<file path="config.mk">
export PLATFORM = ihp-sg13g2
export DESIGN_NAME = reg_file
export DESIGN_NICKNAME = d
export VERILOG_FILES = /design/src/rtl/reg_file_pkg.sv /design/src/rtl/reg_file_wb_mux.sv /design/src/rtl/reg_file.sv
export SDC_FILE = /design/constraint.sdc
export NUM_CORES = 2
export LEC_CHECK = 0
export BUFFER_PORTS_ARGS = -buffer_cell sg13g2_buf_2
export CAP_MARGIN = 20
export CORE_ASPECT_RATIO = 0.8
export CORE_MARGIN = 17
export CORE_UTILIZATION = 45
export CTS_CLUSTER_DIAMETER = 80
export DETAILED_ROUTE_END_ITERATION = 6
export PLACE_DENSITY = 0.65
export SLEW_MARGIN = 20
export SYNTH_ARGS = -nofsm -noshare
export SYNTH_HDL_FRONTEND = slang
export SYNTH_HIERARCHICAL = 1
export SYNTH_SLANG_ARGS = --single-unit
</file>
<file path="constraint.sdc">
create_clock -name clk -period 1.3 [get_ports clk]
set_clock_uncertainty 0.15 [all_clocks]
set_input_delay 0.13 -clock clk [delete_from_list [all_inputs] [get_ports clk]]
set_output_delay 0.13 -clock clk [all_outputs]
set_load 0.05 [all_outputs]
</file>
<file path="src/rtl/reg_file_pkg.sv">
`default_nettype none
// ============================================================================
// Module      : reg_file_pkg
// Description : Shared constants for the integer register file: instruction
//               field positions, write-back select codes, default sizes.
// Revision    : 1.0 - initial release
// ============================================================================
package reg_file_pkg;

    localparam int DEFAULT_DATA_WIDTH = 32;
    localparam int DEFAULT_NUM_REGS   = 32;

    localparam int REG_IDX_W = 5;
    localparam int RD_LSB    = 7;
    localparam int RS1_LSB   = 15;
    localparam int RS2_LSB   = 20;

    localparam int WB_SEL_W = 5;
    typedef logic [WB_SEL_W-1:0] wb_sel_t;

    localparam wb_sel_t WB_SEL_ALU = 5'd0;
    localparam wb_sel_t WB_SEL_MEM = 5'd1;

endpackage
`default_nettype wire

</file>
<file path="src/rtl/reg_file_wb_mux.sv">
`default_nettype none
// ============================================================================
// Module      : reg_file_wb_mux
// Description : Combinational write-back source selector. Only WB_SEL_MEM
//               picks memory data; every other code falls back to the ALU.
// Revision    : 1.0 - initial release
// ============================================================================
module reg_file_wb_mux
    import reg_file_pkg::*;
#(
    parameter int DATA_WIDTH = DEFAULT_DATA_WIDTH
) (
    input  wb_sel_t               i_sel,
    input  logic [DATA_WIDTH-1:0] i_alu_result,
    input  logic [DATA_WIDTH-1:0] i_mem_data,
    output logic [DATA_WIDTH-1:0] o_wb_data
);

    always_comb begin
        o_wb_data = i_alu_result;
        case (i_sel)
            WB_SEL_ALU: o_wb_data = i_alu_result;
            WB_SEL_MEM: o_wb_data = i_mem_data;
            default:    o_wb_data = i_alu_result;
        endcase
    end

endmodule
`default_nettype wire

</file>
<file path="src/rtl/reg_file.sv">
`default_nettype none
// ============================================================================
// Module      : reg_file
// Description : 32 x 32-bit RISC-V integer register file, x0 hardwired to
//               zero, two combinational read ports, one write-back port.
//               Optional write-through forwarding: REG_FILE_BYPASS_EN.
// Revision    : 1.0 - initial release
// ============================================================================
module reg_file
    import reg_file_pkg::*;
#(
    parameter int DATA_WIDTH = DEFAULT_DATA_WIDTH,
    parameter int NUM_REGS   = DEFAULT_NUM_REGS
) (
    input  logic                  clk,
    input  logic                  rst,
    input  logic                  reg_write,
    input  logic [31:0]           instruction,
    input  logic [DATA_WIDTH-1:0] alu_result,
    input  wb_sel_t               mem_to_reg,
    input  logic [DATA_WIDTH-1:0] data_mem_data,
    output logic [DATA_WIDTH-1:0] rs1_data,
    output logic [DATA_WIDTH-1:0] rs2_data
);

    logic [REG_IDX_W-1:0]                 w_rd;
    logic [REG_IDX_W-1:0]                 w_rs1;
    logic [REG_IDX_W-1:0]                 w_rs2;
    logic                                 w_wr_en;
    logic [DATA_WIDTH-1:0]                w_wb_data;
    logic [NUM_REGS-1:0][DATA_WIDTH-1:0]  w_regs;
    logic                                 w_unused_bits;

    assign w_rd  = instruction[RD_LSB  +: REG_IDX_W];
    assign w_rs1 = instruction[RS1_LSB +: REG_IDX_W];
    assign w_rs2 = instruction[RS2_LSB +: REG_IDX_W];

    // Opcode/funct fields are decoded elsewhere; writes are gated by reg_write.
    assign w_unused_bits = ^{instruction[31:25], instruction[14:12], instruction[6:0]};

    assign w_wr_en = reg_write && (w_rd != '0);

    reg_file_wb_mux #(
        .DATA_WIDTH (DATA_WIDTH)
    ) u_wb_mux (
        .i_sel        (mem_to_reg),
        .i_alu_result (alu_result),
        .i_mem_data   (data_mem_data),
        .o_wb_data    (w_wb_data)
    );

    assign w_regs[0] = '0;

    for (genvar i = 1; i < NUM_REGS; i++) begin : g_reg
        logic [DATA_WIDTH-1:0] r_q;

        always_ff @(posedge clk or negedge rst) begin
            if (!rst) begin
                r_q <= '0;
            end else if (w_wr_en && (w_rd == REG_IDX_W'(i))) begin
                r_q <= w_wb_data;
            end
        end

        assign w_regs[i] = r_q;
    end

`ifdef REG_FILE_BYPASS_EN
    // w_wr_en already excludes x0, so x0 is never forwarded.
    assign rs1_data = (w_wr_en && rst && (w_rs1 == w_rd)) ? w_wb_data : w_regs[w_rs1];
    assign rs2_data = (w_wr_en && rst && (w_rs2 == w_rd)) ? w_wb_data : w_regs[w_rs2];
`else
    assign rs1_data = w_regs[w_rs1];
    assign rs2_data = w_regs[w_rs2];
`endif

endmodule
`default_nettype wire

</file>
# Word-level counts from Yosys, hierarchy flattened
# Index checks and enable logic that the tools add are counted.
[classes]
reduce_logical = 33
eq_ne = 32
n_lt_le_gt_ge = 2
mux = 5
[ops]
columns = ["op", "count"]
rows = [
  ["32-bit binary-select mux with 5-bit select", 2],
  ["32-bit two-way mux", 3],
  ["5-bit equality test (second input constant)", 16],
  ["5-bit by 4-bit equality test with 1-bit output (second input constant)", 8],
  ["1-bit logical AND", 32],
  ["5-bit by 3-bit equality test with 1-bit output (second input constant)", 4],
  ["5-bit by 6-bit less-than comparator with 1-bit output (second input constant)", 2],
  ["5-bit by 1-bit equality test with 1-bit output (second input constant)", 2],
  ["5-bit by 2-bit equality test with 1-bit output (second input constant)", 2],
  ["5-bit nonzero test", 1],
]
[word_totals]
regBits = 992
wordCells = 103
output_inout_bits = 64
in_bits = 104

# Logic depth before layout (Yosys ltp)
[logic_depth]
ltp_word = 3
mapped_depth = 9
mapped_depth_nobuf = 5

# Modules after synthesis
# The synthesis kept the hierarchy.
[by_module_without_submodules]
columns = ["module", "area_each_um2", "cells_each", "n_inst", "seq_area_each_um2"]
rows = [
  ["reg_file", 100144.0, 4043, 1, 48596.9],
  ["reg_file_wb_mux", 694.9, 38, 1, 0.0],
]

# Least setup slack after synthesis
# No wires, ideal clock.
[synth_path]
path_type = "input to output"
from = "input instruction[16]"
to = "output rs1_data[15]"
arrival_time_ns = 1.441
required_ns = 1.020
path_stages = 7
n_path_buf = 3
path_slack_ns = -0.421
cell_sequence = "buf_8 -> nor2b_2 -> buf_8 -> buf_8 -> a221oi_1 -> or4_1 -> nor4_1"
[synth_between]
elab_chain_len = 2
[synth_rtl]
columns = ["element", "line_no", "rtl"]
rows = [
  ["from (decl)", "reg_file.sv:18", "input logic [31:0] instruction,"],
  ["32-bit binary-select mux with 5-bit select", "reg_file.sv:73", "assign rs1_data = w_regs[w_rs1];"],
  ["32-bit two-way mux (implied by the code)", "reg_file.sv:73", ""],
  ["to (decl)", "reg_file.sv:22", "output logic [DATA_WIDTH-1:0] rs1_data,"],
]
# No other way between the ends. The select of a mux whose other input is x is not followed.

# Worst setup path after layout
[layout_path]
from = "register g_reg[24].r_q[0]"
to = "output rs1_data[0]"
[layout_between]
elab_chain_len = 2
[layout_rtl]
columns = ["element", "line_no", "rtl"]
rows = [
  ["from (decl)", "reg_file.sv:55", "logic [DATA_WIDTH-1:0] r_q;"],
  ["from (signal assigned)", "reg_file.sv:61", "r_q <= w_wb_data;"],
  ["32-bit binary-select mux with 5-bit select", "reg_file.sv:73", ""],
  ["32-bit two-way mux (implied by the code)", "reg_file.sv:73", ""],
]
# No other way between the ends. The select of a mux whose other input is x is not followed.

==> flow_results.org <==
** Layout
- Number of nets in the layout :: between 5,000 and 6,000
- Multi-input gate area in the final layout :: between 0.04 and 0.05 mm²
- In the layout the commonest cells are sg13g2_mux2_1, sg13g2_dfrbpq_1, sg13g2_buf_1.
- Compared with the post-synthesis result, the final layout area differs by 27.30%.
- In the final layout, the registers with the most flip-flops are g.r_q x992.
- Post-route design area :: between 0.1 and 0.15 mm²
- Most common cell after layout, fill and taps aside :: sg13g2_mux2_1
- Of the cells placed in the final design, the portion with a size suffix greater than 1 is between 20% and 30%.
- Across the whole layout, storage elements account for roughly 0.049 mm².
- g.r_q holds more flip-flops than any other register.
- Number of fill cells :: about 11,000
- 0 antenna diodes ended up in the layout.
- Max FFs per register :: roughly 990

** Setup path
- Slowest stage cell on the critical path :: sg13g2_nand4_1
- Arrival time at the worst endpoint :: 1.69 ns
- At the worst endpoint, the required time is roughly 1 ns.
- The critical path is of the reg -> out type.
- Total stage count of the critical path :: 6
- Kind of end point of the critical path :: output pin
- Worst reg2reg path depth :: 4
- Together, buffers and inverters on the worst path number 2.
- In this design, the largest share of critical-path delay is due to compound AO/OA/AOI/OAI gates.
- Delay contributed by the slowest stage of the critical path :: approximately 0.29 ns
- Walking the worst path, the cells encountered are o21ai_1, a22oi_1, nand3_1, nand4_1, buf_4, buf_16.
- In this run the worst path has a maximum fanout of 2.
- STA classifies the critical path startpoint as a register.

** Route
- TritonRoute pass-1 iters :: 5
- Once detail routing completed, the nets flagged for antenna violations numbered 0.
- Vias per inst :: around 7.4
- After detailed routing, the average wire length per cell comes to ~51 µm.
- Number of remaining DRC errors :: 0
- Number of DRC violations after detailed-routing iteration 0 :: around 2,800
- In the detailed route, the total length drawn on Metal4 is approximately 11,000 µm.
- Wire length on Metal2 :: between 100,000 and 150,000 µm
- In the detailed route, the total length drawn on Metal3 is between 100,000 and 150,000 µm.
- Max layer used :: Metal5
- For this block, the routed nets add up to 287,100 µm of wire.
- Summing over every cut layer, the via total after detailed routing is around 41,000.

** STA
- Fin. max-slew vios :: 0
- The hold violation total from the final report is 0.
- Subtracting the final worst setup slack from the clock period gives 1.973 ns.
- The number of max-fanout violations in the final report is 1.
- RSZ-0062 raised after global routing :: true
- Worst-case headroom to the max-slew limit :: slightly above 80%
- Setup Viol. Count Final :: 140
- Post-route fraction of the period consumed by the critical path :: 151.8%
- Final worst setup slack :: -0.6735 ns
- Setup TNS after final layout :: -28.10 ns
- Fmax achieved :: between 500 and 600 MHz
- At the pin with the least slew margin, the transition time is about 0.46 ns.

** Yosys
- The synthesized design devotes to its leading area cell type approximately half of total area.
- Synthesized instance count :: between 4,000 and 5,000
- Cell types occupying the most area after synthesis :: sg13g2_dfrbpq_1, sg13g2_mux2_1, sg13g2_mux4_1, sg13g2_buf_8, sg13g2_o21ai_1
- After synthesis the netlist holds a flip-flop and latch count of about 990.
- The number of nets handed over by synthesis was 4,185.
- After synthesis, the netlist uses 34 different library cells.
- Average cell area after synthesis :: between 20 and 25 µm²
- The share of the Yosys chip area taken by registers is 48.19%.
- Among all flip-flop cells after synthesis, the most frequent one is sg13g2_dfrbpq_1.
- The synthesized netlist occupies a cell area of 0.1008 mm².
- Yosys synthesis warning count :: 4
- Of all cell types, the one taking the most synthesized area is sg13g2_dfrbpq_1.

** Power
- Pwr Total :: between 90 and 100 mW
- The worst-case IR drop observed on VDD is about 17 mV.
- Power spread over the standard cell area amounts to 766.4 mW/mm².
- Summed over all cells, the static leakage comes to between 7000 and 8000 nW.

** Place
- Placement Cell Area :: ~0.12 mm²
- Port Buffers :: 150
- Last weighted congestion value of the routability-driven placer :: approximately 0.53
- Detail Placement HPWL :: 219,800 µm

** Min path
- Instance count along the most critical hold path :: 5
- Worst hold path class :: in -> reg

** Die
- Cell Rows :: around 110
- Die Y-Extent :: roughly 460 µm
- Die outline width :: around 560 µm
- The die covers between 0.2 and 0.3 mm².
- Effective utilization at floorplan :: 45.44%
- Tap cells :: 0
- The core region is roughly 0.22 mm².
- Number of top-level design ports :: approximately 170

** Clock network
- CTS saw 992 sinks.
- The H-tree generated during clock tree synthesis spans 5 levels.
- Clock-pin slew was measured on the worst setup and hold paths at 0.03 ns.
- At the later pin of the worst-skew pair, clock insertion delay measures approximately 0.42 ns.
- Maximum root-to-sink buffer count :: 4
- CTS placed an instance of sg13g2_buf_16 at the clock tree root.
- TritonCTS built the clock tree.
- TritonCTS Buffers :: 174

** Global route
- Global routing consumed, over all layers together, between 10% and 20% of the routing resources.
- Number of antenna violations at the first check in global routing :: 1
- The total overflow left after global routing is 0.
- Number of global-route vias before repair :: around 43,000
- Entering global routing, the biggest net connects 17 pins.
- Global-route wire length before repair :: between 300,000 and 400,000 µm

** Job
- Max cap viols :: 0

** Outcome
- Run status :: complete, but fails checks
- The checks that failed: max-fanout violations, negative setup slack.
-- synth_stat cells, types with 3 or more instances --
library cell     number
sg13g2_a21oi_1       56
sg13g2_nand2_2        3
sg13g2_o21ai_1      226
sg13g2_inv_1          6
sg13g2_nand2b_1     197
sg13g2_buf_2         76
sg13g2_nand4_1       17
sg13g2_nor2b_2        3
sg13g2_mux2_1      1115
sg13g2_buf_16         7
sg13g2_or4_1          4
sg13g2_nand3_1       40
sg13g2_mux4_1       369
sg13g2_and2_1        35
sg13g2_a22oi_1      145
sg13g2_nand3b_1       5
sg13g2_buf_4        121
sg13g2_nor2_1       154
sg13g2_nand2_1       58
sg13g2_a221oi_1      62
sg13g2_nor4_1        19
sg13g2_or3_1          3
sg13g2_or2_1         20
sg13g2_nor3_2         4
sg13g2_dfrbpq_1     992
sg13g2_and4_1         8
sg13g2_nor2_2         9
sg13g2_nor2b_1       15
sg13g2_buf_1        145
sg13g2_buf_8        160
-- stage by stage --
step	hold slack, ns	setup WS [ns]	instances	utilization [%]
floorplan	0.07701	-0.2036	4081	-
finish	0.09741	-0.6735	5576	57.84
global placement	0.1678	-0.7956	5221	52.35
CTS	0.002897	-0.7284	5537	57.46
global route	0.01027	-0.8343	5576	57.84
detailed placement	0.1692	-0.7469	5222	52.35
-- tightest hold or removal path, cell delays in order --
cell and delay [ns]:
sg13g2_buf_2 0.06, sg13g2_nand2b_2 0.10, sg13g2_nor4_1 0.07, sg13g2_buf_8 0.12, sg13g2_mux2_1 0.11
-- cells by family (layout without fill, tap and decap cells) --
family                 after synthesis  in the layout  share of synthesized area (%)
buffers and inverters              518           2013                          7.584
multiplexers                      1484           1484                          34.01
AO/OA/AOI/OAI                      489            489                          4.989
flip-flops                         992            992                          48.19
AND/OR/NAND/NOR                    598            598                          5.229
-- routing by layer --
layer   vias up  GRT usage, %
Metal1    19460             -
Metal2    20450         30.28
Metal3     1320         25.56
Metal4       41        0.5016
Metal5        -       0.09881
-- final cells by class --
type | instances | area share (%)
sequential | 992 | 38.12
multi-input combinational | 2571 | 35.15
clock inverter | 2 | 0.008480
clock buffer | 178 | 6.290
inverter | 9 | 0.04523
timing repair buffer | 1824 | 20.39
-- final timing paths --
check                             startpoint                end  slack [ns]
min in group asynchronous                rst  g_reg[19].r_q[13]        0.24
hold / removal               instruction[11]    g_reg[3].r_q[9]         0.1
setup reg to reg            g_reg[7].r_q[31]   g_reg[7].r_q[31]        0.56
max in group asynchronous                rst  g_reg[22].r_q[17]        0.15
hold reg to reg            g_reg[11].r_q[16]  g_reg[11].r_q[16]        0.17
setup / recovery            g_reg[24].r_q[0]        rs1_data[0]       -0.67
-- what timing repair did --
action                                  4_1_cts  5_1_grt
hold buffers                                 73        6
setup buffers                                62       44
hold endpoints to repair                    736      106
pin swaps                                   130       94
gates resized for setup                     345      126
endpoints found under the setup margin       64      374
-- report_power, final --
part	internal [mW]	switching [mW]
clock	19.9	10.1
sequential	49.5	3.00
combinational	9.50	6.33
(Power assumes the default switching activity.)
